File: src/rtl/countdown_sequencer.sv
// countdown_sequencer: control stage in front of the MAX7219 8x8 matrix driver.
// On start it counts down once per tick on `digit`. It then waits for a game
// result and shows the matching smiley code (10 happy, 11 neutral, 12 sad) for
// SHOW_TICKS ticks.
// Optional feature: define COUNTDOWN_BLINK_EN to blink the display while waiting
// for the result.
module countdown_sequencer #(
  parameter int unsigned TICK_CYCLES   = 1000000,
  parameter int unsigned TIMEOUT_TICKS = 10,
  parameter int unsigned SHOW_TICKS    = 3
) (
  input  logic       clk,
  input  logic       rst,
  input  logic       start,
  input  logic [3:0] start_value,
  input  logic       abort,
  input  logic       result_valid,
  input  logic [1:0] result,
  output logic [3:0] digit,
  output logic       display_active,
  output logic       busy,
  output logic       done
);

  localparam int unsigned TW = $clog2(TICK_CYCLES);

  localparam logic [3:0] CODE_HAPPY   = 4'd10;
  localparam logic [3:0] CODE_NEUTRAL = 4'd11;
  localparam logic [3:0] CODE_SAD     = 4'd12;

  typedef enum logic [1:0] {
    IDLE        = 2'd0,
    COUNT       = 2'd1,
    WAIT_RESULT = 2'd2,
    SHOW_RESULT = 2'd3
  } state_t;

  state_t        state;
  logic [TW-1:0] tick_cnt;
  logic [7:0]    tick_num;

  logic       tick_c;
  logic [7:0] tick_num_inc_c;
  logic [3:0] start_clamp_c;
  logic [3:0] smiley_c;

  assign tick_c         = (tick_cnt == TW'(TICK_CYCLES - 1));
  assign tick_num_inc_c = tick_num + 8'd1;
  assign start_clamp_c  = (start_value > 4'd9) ? 4'd9 : start_value;

  // Result to smiley code; result 3 is treated as neutral.
  always_comb begin
    smiley_c = CODE_NEUTRAL;
    case (result)
      2'd0:    smiley_c = CODE_HAPPY;
      2'd2:    smiley_c = CODE_SAD;
      default: smiley_c = CODE_NEUTRAL;
    endcase
  end

  // Sequencer state, tick counters and registered outputs.
  always_ff @(posedge clk) begin
    if (rst) begin
      state          <= IDLE;
      digit          <= 4'd0;
      display_active <= 1'b0;
      busy           <= 1'b0;
      done           <= 1'b0;
      tick_cnt       <= '0;
      tick_num       <= 8'd0;
    end else begin
      done     <= 1'b0;
      tick_cnt <= tick_c ? '0 : tick_cnt + TW'(1);

      if (abort) begin
        state          <= IDLE;
        display_active <= 1'b0;
        busy           <= 1'b0;
        tick_cnt       <= '0;
        tick_num       <= 8'd0;
      end else begin
        case (state)
          IDLE: begin
            if (start) begin
              state          <= COUNT;
              digit          <= start_clamp_c;
              display_active <= 1'b1;
              busy           <= 1'b1;
              tick_cnt       <= '0;
              tick_num       <= 8'd0;
            end
          end

          COUNT: begin
            if (tick_c) begin
              if (digit == 4'd0) begin
                state          <= WAIT_RESULT;
                display_active <= 1'b1;
                tick_cnt       <= '0;
                tick_num       <= 8'd0;
              end else begin
                digit <= digit - 4'd1;
              end
            end
          end

          WAIT_RESULT: begin
            if (result_valid) begin
              state          <= SHOW_RESULT;
              digit          <= smiley_c;
              display_active <= 1'b1;
              tick_cnt       <= '0;
              tick_num       <= 8'd0;
            end else if (tick_c) begin
              if (tick_num_inc_c == 8'(TIMEOUT_TICKS)) begin
                state          <= SHOW_RESULT;
                digit          <= CODE_SAD;
                display_active <= 1'b1;
                tick_cnt       <= '0;
                tick_num       <= 8'd0;
              end else begin
                tick_num <= tick_num_inc_c;
`ifdef COUNTDOWN_BLINK_EN
                display_active <= ~display_active;
`else
                display_active <= 1'b1;
`endif
              end
            end
          end

          SHOW_RESULT: begin
            if (tick_c) begin
              if (tick_num_inc_c == 8'(SHOW_TICKS)) begin
                state          <= IDLE;
                display_active <= 1'b0;
                busy           <= 1'b0;
                done           <= 1'b1;
                tick_cnt       <= '0;
                tick_num       <= 8'd0;
              end else begin
                tick_num <= tick_num_inc_c;
              end
            end
          end

          default: begin
            state <= IDLE;
          end
        endcase
      end
    end
  end

endmodule

File: config.mk
export PLATFORM = ihp-sg13g2
export DESIGN_NAME = countdown_sequencer
export DESIGN_NICKNAME = d
export VERILOG_FILES = /design/src/rtl/countdown_sequencer.sv
export SDC_FILE = /design/constraint.sdc
export NUM_CORES = 1
export LEC_CHECK = 0
export BUFFER_PORTS_ARGS = -buffer_cell sg13g2_buf_2
export CELL_PAD_IN_SITES_DETAIL_PLACEMENT = 1
export CELL_PAD_IN_SITES_GLOBAL_PLACEMENT = 2
export CORE_ASPECT_RATIO = 2
export CORE_UTILIZATION = 34
export CTS_BUF_LIST = sg13g2_buf_4
export DETAILED_ROUTE_END_ITERATION = 6
export PLACE_DENSITY = 0.71
export RECOVER_POWER = 50
export SETUP_SLACK_MARGIN = 0.15
export SKIP_CTS_REPAIR_TIMING = 1
export SLEW_MARGIN = 10
export SYNTH_ARGS = -nofsm -noshare
export SYNTH_HDL_FRONTEND = slang
export SYNTH_SLANG_ARGS = --single-unit
File: constraint.sdc
create_clock -name clk -period 1.25 [get_ports clk]
set_input_delay 0.125 -clock clk [delete_from_list [all_inputs] [get_ports clk]]
set_output_delay 0.125 -clock clk [all_outputs]
set_load 0.01 [all_outputs]
==> impl_metrics.toml, run 1 <==
[outcome]
outcome = "finished, final reports clean"

[critical_path]
critical_path.startpoint_type = "flip-flop"
critical_path_class = "reg2reg"
endpoint_kind = "flip-flop"
crit_path_top_delay_cell = "sg13g2_dfrbpq_2"
worstPathArrival_ns = 1.33
worst-path-stages = 6
timing.critical_path.slowest_cell_delay_ns = 0.21
rr_worst_depth = 6
cp.required_ns = 1.37
critical_path.max_fanout = 7
worstPathCellList = "and4_1 > nand3_1 > or3_1 > buf_4 > a221oi_1 > o21ai_1"
critPathTopFamily = "simple AND/OR/NAND/NOR gates"
crit_buf_inv = 1

[cts]
tritoncts_buffers = 9
clock_path_buffers = 2
clock_tree.root_cell = "sg13g2_buf_4"
clock_latency_late_sink_ns = 0.24
cts_tree = "done"
clkSlewWorstSetupHoldPaths_ns = 0.04
cts.sinks = 37
htreeDepth = 3

[floorplanning]
die_area_sq_um = 21000
start_util_pct = 34.7
tapCellCount = 0
floorplan.rows = 40
ioPinCount = 18
core_region_area_sq_um = 11500
die_h_um = 188
die_w_um = 112

[yosys]
portion_of_the_post_synthesis_area_used_by_sequential_elements_pct = 45.5
avgSynthCellArea_sq_um = 15.6
number_of_standard_cells_after_synthesis = 256
register_bit_count_reported_by_yosys = 37
ys.flop_type = "sg13g2_dfrbpq_1"
yosys.cell_types.count = 30
synthesis.yosys.warnings = 1
synthesis.area_sq_um = 3980

[grt]
initial_antenna_violation_count = 0
global_route.overflow_total = 0
grt_pass1_vias = 2110
grt_max_degree = 9
grt_usage_pct = 6.09
grt_pass1_wl_um = 13700

[final_layout]
layout-drive-gt1-share_pct = 17.2
layout.filler_cells = 850
final_nets = 389
layout-area-overhead-vs-synth_pct = 29.0
post-route-util_pct = 44.8
num_antenna_cells = 0

[drt]
postRouteAntennaNets = 0
number_of_drc_markers_after_the_initial_detailed_route_iteration = 126
number_of_design_rule_violations_left_after_detail_routing = 0
vias = 2185
routed_vias_inst = 5.70
routed_wl_um = 8940
drt_first_pass_iters = 4
routed_length_per_instance_um = 23.3

[sta]
worst_pin_slew_ns = 0.251
report.final.setup_viol = 0
timing.final.hold_violations = 0
skew_ns = 0.00829
finalSetupTns_ns = 0
drv_fanout = 0
max_freq_ghz = 0.825
rsz0062_at_grt = "true"
final.period_utilization_pct = 97.0
slew_viol_final = 0
maxSlewHeadroom_pct = 90.0
post-route-min-period_ns = 1.21

[min_path]
worstHoldPathType = "in2reg"
hold-path-cell-count = 3

[place]
globalplace.congestion = 0.453
dp_hpwl_um = 6830
numPortBuffers = 17

[pwr]
p_seq_share_pct = 64.0
pwr-share-clk_pct = 23.0
sw_ratio_pct = 19.9
totalPowerFinal_mw = 2.57
comb_power_share_pct = 13.0
leakagePower_nw = 375
ir_worst_vdd_mv = 2.89
p_sw_mw = 0.511
power_report.internal_total_mw = 2.06
power_density_nw_per_um2 = 500

[flow_run]
drv.max_cap_violation_count = 0
## worst paths after layout
check | startpoint | to | slack, ns
min | abort | done | 0.14
max | tick_cnt[2] | tick_num[5] | 0.04
max reg2reg | tick_cnt[2] | tick_num[5] | 0.04
min reg2reg | busy | busy | 0.29
## kinds of logic (layout without fill, tap and decap cells)
kind of cell | Yosys count | after routing | synth area share [%]
multiplexers | 4 | 4 | 1.82
AND/OR/NAND/NOR | 135 | 135 | 30.6
other | 1 | 37 | 0.182
AO/OA/AOI/OAI | 39 | 39 | 11.0
XOR/XNOR | 21 | 21 | 7.65
buffers and inverters | 19 | 110 | 3.28
flip-flops | 37 | 37 | 45.5
## metrics by stage
stage	hold WS (ns)	setup WS [ns]	instances	area [sq um]
6_report	0.144	0.0373	383	5140
5_1_grt	0.125	-0.0656	383	5140
4_1_cts	0.129	-0.00544	365	4910
3_5_place_dp	0.282	0.00756	349	4740
3_3_place_gp	0.276	0.00787	349	4740
2_1_floorplan	0.266	0.0997	292	4290
## cell usage in the layout (no fill, tap or decap), types with 6 or more instances in the layout
| master | n |
|---|---|
| sg13g2_nand3_1 | 10 |
| sg13g2_xnor2_1 | 9 |
| sg13g2_a21oi_1 | 6 |
| sg13g2_inv_1 | 14 |
| sg13g2_o21ai_1 | 15 |
| sg13g2_xor2_1 | 12 |
| sg13g2_nor2_1 | 31 |
| sg13g2_dfrbpq_1 | 24 |
| sg13g2_nor3_1 | 8 |
| sg13g2_dfrbpq_2 | 13 |
| sg13g2_buf_4 | 12 |
| sg13g2_nand4_1 | 18 |
| sg13g2_nand2_1 | 18 |
| sg13g2_tiehi | 37 |
| sg13g2_buf_1 | 60 |
| sg13g2_nor2b_1 | 7 |
| sg13g2_buf_2 | 22 |
| sg13g2_nand2b_1 | 8 |
| sg13g2_a221oi_1 | 12 |
## routing by layer
layer   GRT usage [%]  wire length (um)  up-vias
Metal5              0                 0        -
Metal4              0               414        0
Metal3           6.67              2910       56
Metal2           19.1              5610      964
Metal1              -                 -     1165
## cells in the mapped netlist (10+ instances only)
master / instances / area share (%)
sg13g2_dfrbpq_1: 37 / 46
sg13g2_nand4_1: 18 / 4.9
sg13g2_nand3_1: 10 / 2.3
sg13g2_a221oi_1: 12 / 4.4
sg13g2_o21ai_1: 15 / 3.4
sg13g2_nand2_1: 21 / 3.8
sg13g2_nor3_1: 10 / 2.3
sg13g2_xor2_1: 12 / 4.4
sg13g2_nor2_1: 36 / 6.6
## registers in the layout (all words and copies together) (netlist names)
| signal | cells |
|---|---|
| display_active | 1 |
| digit | 4 |
| done | 1 |
| state | 2 |
| busy | 1 |
| tick_cnt | 20 |
| tick_num | 8 |
## cell type report
| type | instances | area (sq um) | share of cell area (%) |
|---|---|---|---|
| multi-input combinational | 199 | 2100 | 40.9 |
| sequential | 37 | 1840 | 35.7 |
| timing repair buffer | 87 | 726 | 14.1 |
| tie | 37 | 269 | 5.23 |
| clock buffer | 9 | 131 | 2.54 |
| clock inverter | 7 | 38.1 | 0.742 |
| inverter | 7 | 38.1 | 0.742 |
## power by group through the flow
stage | clock [mW] | combinational [mW] | sequential [mW]
6_report | 0.592 | 0.333 | 1.64
2_1_floorplan | 0 | 0.179 | 1.67
4_1_cts | 0.620 | 0.309 | 1.64
5_1_grt | 0.675 | 0.368 | 1.64
3_3_place_gp | 0 | 0.309 | 1.66
3_5_place_dp | 0 | 0.307 | 1.66
## worst min-delay path, stage by stage
cell,delay [ns]
sg13g2_buf_2,0.07
sg13g2_or2_1,0.10
sg13g2_nor3_1,0.06
Power figures use the tool's default switching activity.
==> run 2, diff against run 1 <==
--- a/config.mk
+++ b/config.mk
@@ -12,7 +12,7 @@
 export CORE_UTILIZATION = 34
 export CTS_BUF_LIST = sg13g2_buf_4
 export DETAILED_ROUTE_END_ITERATION = 6
-export PLACE_DENSITY = 0.71
+export PLACE_DENSITY = 0.68
 export RECOVER_POWER = 50
 export SETUP_SLACK_MARGIN = 0.15
 export SKIP_CTS_REPAIR_TIMING = 1
==> constraint.sdc (replaced) <==
create_clock -name clk -period 1.5 [get_ports clk]
set_input_delay 0.15 -clock clk [delete_from_list [all_inputs] [get_ports clk]]
set_output_delay 0.15 -clock clk [all_outputs]
set_load 0.01 [all_outputs]
==> impl_metrics.toml, run 2 (synthesis gave the netlist of run 1 again) <==
[floorplanning]
die_w_um = 112
die_area_sq_um = 21000
start_util_pct = 34.7
floorplan.rows = 40
tapCellCount = 0
core_region_area_sq_um = 11500
die_h_um = 188
ioPinCount = 18

[cts]
htreeDepth = 3
clock_latency_late_sink_ns = 0.24
cts.sinks = 37
clkSlewWorstSetupHoldPaths_ns = 0.04
clock_tree.root_cell = "sg13g2_buf_4"
tritoncts_buffers = 9
clock_path_buffers = 2
cts_tree = "done"

[sta]
slew_viol_final = 0
worst_pin_slew_ns = 0.295
post-route-min-period_ns = 1.34
final.period_utilization_pct = 89.4
maxSlewHeadroom_pct = 88.2
report.final.setup_viol = 0
timing.final.hold_violations = 0
finalSetupTns_ns = 0
drv_fanout = 0
max_freq_ghz = 0.746
skew_ns = 0.00514
rsz0062_at_grt = "true"

[drt]
detailroute.wirelength.metal4_um = 476
top_layer = "Metal4"
routed_wl_um = 8930
postRouteAntennaNets = 0
drt_first_pass_iters = 4
routed_vias_inst = 6.07
vias = 2089
routedLengthmetal2_um = 5620
detailroute.wirelength.metal3_um = 2830
number_of_design_rule_violations_left_after_detail_routing = 0
routed_length_per_instance_um = 26.0
number_of_drc_markers_after_the_initial_detailed_route_iteration = 155

[grt]
global_route.overflow_total = 0
grt_pass1_wl_um = 14100
grt_usage_pct = 6.31
grt_pass1_vias = 2053
grt_max_degree = 9
initial_antenna_violation_count = 0

[final_layout]
layout.filler_cells = 840
layout-area-overhead-vs-synth_pct = 20.0
post_layout_nonfiller_instances = 344
final_nets = 354
layout-drive-gt1-share_pct = 10.5
final_cell_mix = "sg13g2_tiehi, sg13g2_nor2_1, sg13g2_dfrbpq_1, sg13g2_buf_1, sg13g2_nand2_1"
largest_reg_flops = 20
layout_top_registers = "tick_cnt: 20 flops, tick_num: 8 flops, digit: 4 flops"
num_antenna_cells = 0
top_register = "tick_cnt"
mostFrequentLayoutCell = "sg13g2_tiehi"

[min_path]
worstHoldPathType = "in2reg"

[place]
place_inst = 324
globalplace.congestion = 0.436
dp_hpwl_um = 7040
numPortBuffers = 17

[critical_path]
endpoint_kind = "flip-flop"
worstPathArrival_ns = 1.46
cp.required_ns = 1.62
r2r_slack_ns = 0.16
critical_path_class = "reg2reg"
critical_path.startpoint_type = "flip-flop"
critical_path.max_fanout = 8

[pwr]
power_density_nw_per_um2 = 439
ir_worst_vdd_mv = 2.84
leakagePower_nw = 403

[outcome]
outcome = "finished, final reports clean"

[flow_run]
drv.max_cap_violation_count = 0
## run 2: cell types whose count changed in the layout (fill, tap and decap cells not counted), sizes merged
cell  previous run  this run
inv             14        10
buf             96        61
## run 2: worst paths after layout
kind / end / startpoint / depth (start not counted)
min: state[1] / start / 4
max: tick_num[6] / tick_cnt[0] / 6
min reg2reg: busy / busy / 2
max reg2reg: tick_num[6] / tick_cnt[0] / 6
## run 2: cell type report
class / instances / area [sq um] / area share, %
timing repair buffer: 52 / 459 / 9.61
multi-input combinational: 199 / 2040 / 42.8
tie: 37 / 269 / 5.62
clock buffer: 9 / 131 / 2.73
clock inverter: 3 / 16.3 / 0.342
sequential: 37 / 1820 / 38.1
inverter: 7 / 39.9 / 0.836
## run 2: metal layers
metal,GRT usage (%),vias to the layer above
Metal1,-,1079
Metal2,19.8,954
Metal3,6.75,56
Metal4,0.267,0
Metal5,0,-
## run 2: per-stage QoR
stage / hold WS (ns) / util, % / total power [mW] / setup WS [ns] / instance area [sq um]
floorplan: 0.282 / - / 1.54 / 0.284 / 4240
global placement: 0.279 / 39.6 / 1.63 / 0.0794 / 4540
detailed placement: 0.281 / 39.6 / 1.63 / 0.0774 / 4540
CTS: 0.184 / 40.8 / 2.11 / 0.0627 / 4680
global route: 0.183 / 41.7 / 2.19 / 0.0640 / 4780
finish: 0.191 / 41.7 / 2.10 / 0.159 / 4780
## run 2: critical path: stages (launching register included)
cell             delay (ns)
sg13g2_dfrbpq_1        0.24
sg13g2_and4_2          0.23
sg13g2_nand3_1         0.08
sg13g2_buf_4           0.10
sg13g2_or3_1           0.24
sg13g2_a221oi_1        0.23
sg13g2_o21ai_1         0.10
## run 2: power breakdown
| part | internal, mW | switching [mW] | total, mW |
|---|---|---|---|
| Combinational | 0.106 | 0.146 | 0.251 |
| Sequential | 1.36 | 0.0167 | 1.38 |
| Clock | 0.226 | 0.243 | 0.469 |
==> run 3, diff against run 2 <==
==> constraint.sdc (replaced) <==
create_clock -name clk -period 1.4 [get_ports clk]
set_input_delay 0.14 -clock clk [delete_from_list [all_inputs] [get_ports clk]]
set_output_delay 0.14 -clock clk [all_outputs]
set_load 0.01 [all_outputs]
==> impl_metrics.toml, run 3 (synthesis gave the netlist of run 1 again) <==
[outcome]
outcome = "finished, final reports clean"

[critical_path]
regToRegStartpoint = "tick_cnt[16]"
crit_end = "display_active"
rr_endpoint = "display_active"
crit_buf_inv = 3
critical_path.startpoint_type = "flip-flop"
endpoint_kind = "flip-flop"
r2r_slack_ns = 0.17
crit_path_top_delay_cell = "sg13g2_dfrbpq_1"
rr_worst_depth = 8
timing.critical_path.slowest_cell_delay_ns = 0.22
cp.required_ns = 1.51
critical_path_class = "reg2reg"
worstPathArrival_ns = 1.35
worstPathCellList = "nand2_2 > or4_1 > o21ai_1 > buf_4 > buf_1 > buf_1 > nand4_1 > o21ai_1"
critical_path.max_fanout = 7
worst_setup_path_startpoint = "tick_cnt[16]"
worst-path-stages = 8
critPathTopFamily = "simple AND/OR/NAND/NOR gates"

[place]
postPlaceCellArea_sq_um = 4590
numPortBuffers = 17
dp_hpwl_um = 7030
globalplace.congestion = 0.439

[pwr]
ir_worst_vdd_mv = 3.02
leakagePower_nw = 386
pwr-share-clk_pct = 22.2
p_seq_share_pct = 64.3
p_sw_mw = 0.449
sw_ratio_pct = 19.6
power_report.internal_total_mw = 1.84
power_density_nw_per_um2 = 457
comb_power_share_pct = 13.6

[sta]
final.period_utilization_pct = 88.1
slew_viol_final = 0
maxSlewHeadroom_pct = 90.4
rsz0062_at_grt = "true"
report.final.setup_viol = 0
max_freq_ghz = 0.811
drv_fanout = 0
timing.final.hold_violations = 0
post-route-min-period_ns = 1.23
finalSetupTns_ns = 0
skew_ns = 0.00617
worst_pin_slew_ns = 0.240

[flow_run]
drv.max_cap_violation_count = 0

[drt]
routed_vias_inst = 5.79
top_layer = "Metal4"
detailroute.wirelength.metal3_um = 2880
routed_wl_um = 9060
number_of_design_rule_violations_left_after_detail_routing = 0
postRouteAntennaNets = 0
vias = 2125
routedLengthmetal2_um = 5960
detailroute.wirelength.metal4_um = 215
routed_length_per_instance_um = 24.7
number_of_drc_markers_after_the_initial_detailed_route_iteration = 150
drt_first_pass_iters = 4

[grt]
grt_pass1_vias = 2069
initial_antenna_violation_count = 0
grt_usage_pct = 6.23
grt_max_degree = 9
global_route.overflow_total = 0
grt_pass1_wl_um = 14000

[cts]
clock_latency_late_sink_ns = 0.24
cts.sinks = 37
clkSlewWorstSetupHoldPaths_ns = 0.05
cts_tree = "done"
tritoncts_buffers = 9
htreeDepth = 3
clock_path_buffers = 2
clock_tree.root_cell = "sg13g2_buf_4"

[final_layout]
mostFrequentLayoutCell = "sg13g2_buf_1"
top_register = "tick_cnt"
layout-area-overhead-vs-synth_pct = 25.8
final_cell_mix = "sg13g2_buf_1, sg13g2_tiehi, sg13g2_nor2_1, sg13g2_dfrbpq_1, sg13g2_nand2_1"
multi_input_comb_area_sq_um = 2080
num_antenna_cells = 0
final_nets = 377
layout.filler_cells = 838
layout.area.seq_sq_um = 1830
final_cell_area_sq_um = 5010
layout_top_registers = "tick_cnt: 20 flops, tick_num: 8 flops, digit: 4 flops"
layout-drive-gt1-share_pct = 12.3
largest_reg_flops = 20

[floorplanning]
floorplan.rows = 40
die_area_sq_um = 21000
core_region_area_sq_um = 11500
start_util_pct = 34.7
ioPinCount = 18
tapCellCount = 0
die_w_um = 112
die_h_um = 188

[min_path]
worstHoldPathType = "in2reg"
## run 3: changes by cell type in the layout (fill, tap and decap cells not counted), moves of 2 or more
cell             previous run  this run
sg13g2_buf_1               34        55
sg13g2_buf_4               10        13
sg13g2_buf_8                3         1
sg13g2_dfrbpq_1            34        29
sg13g2_dfrbpq_2             3         8
sg13g2_nor4_1               5         3
sg13g2_nor4_2               0         2
## run 3: layout make-up
class,count,share of cell area [%]
Timing Repair Buffer,75,13.0
Clock buffer,9,2.61
Tie cell,37,5.36
Inverter,7,0.761
Sequential cell,37,36.5
Clock inverter,3,0.326
Multi-Input combinational cell,199,41.4
## run 3: metal layers
layer   vias to the layer above  global-route usage [%]
Metal1                     1128                       -
Metal2                      956                    19.5
Metal3                       41                    6.88
Metal4                        0                       0
Metal5                        -                       0
## run 3: metrics by stage
step | worst slack, ns | util, % | instances | power (mW) | hold WS [ns]
3_5_place_dp | 0.0947 | 40.0 | 332 | 1.75 | 0.284
3_3_place_gp | 0.102 | 40.0 | 332 | 1.75 | 0.276
4_1_cts | 0.0728 | 41.3 | 344 | 2.25 | 0.175
6_report | 0.167 | 43.7 | 367 | 2.29 | 0.179
2_1_floorplan | 0.184 | - | 292 | 1.65 | 0.282
5_1_grt | 0.0739 | 43.7 | 367 | 2.39 | 0.180
## run 3: worst reg2reg max path, stage delays in order, from the launching register on
cell and delay (ns):
sg13g2_dfrbpq_1 0.22, sg13g2_nand2_2 0.08, sg13g2_or4_1 0.21, sg13g2_o21ai_1 0.12, sg13g2_buf_4 0.14, sg13g2_buf_1 0.09, sg13g2_buf_1 0.08, sg13g2_nand4_1 0.11
sg13g2_o21ai_1 0.06
## run 3: worst min path at each step
stage | depth (start not counted) | end | start | slack [ns]
2_1_floorplan | 2 | tick_num[7] | tick_num[7] | 0.28
3_3_place_gp | 2 | busy | busy | 0.28
3_5_place_dp | 2 | busy | busy | 0.28
4_1_cts | 4 | state[1] | start | 0.18
5_1_grt | 4 | state[1] | start | 0.18
6_report | 4 | state[1] | start | 0.18
## run 3: power groups by stage
| stage | Clock [mW] | Combinational (mW) | Sequential [mW] |
|---|---|---|---|
| finish | 0.508 | 0.310 | 1.47 |
| CTS | 0.522 | 0.264 | 1.47 |
| global route | 0.576 | 0.341 | 1.47 |
| global placement | 0 | 0.263 | 1.49 |
| floorplan | 0 | 0.158 | 1.49 |
| detailed placement | 0 | 0.262 | 1.49 |
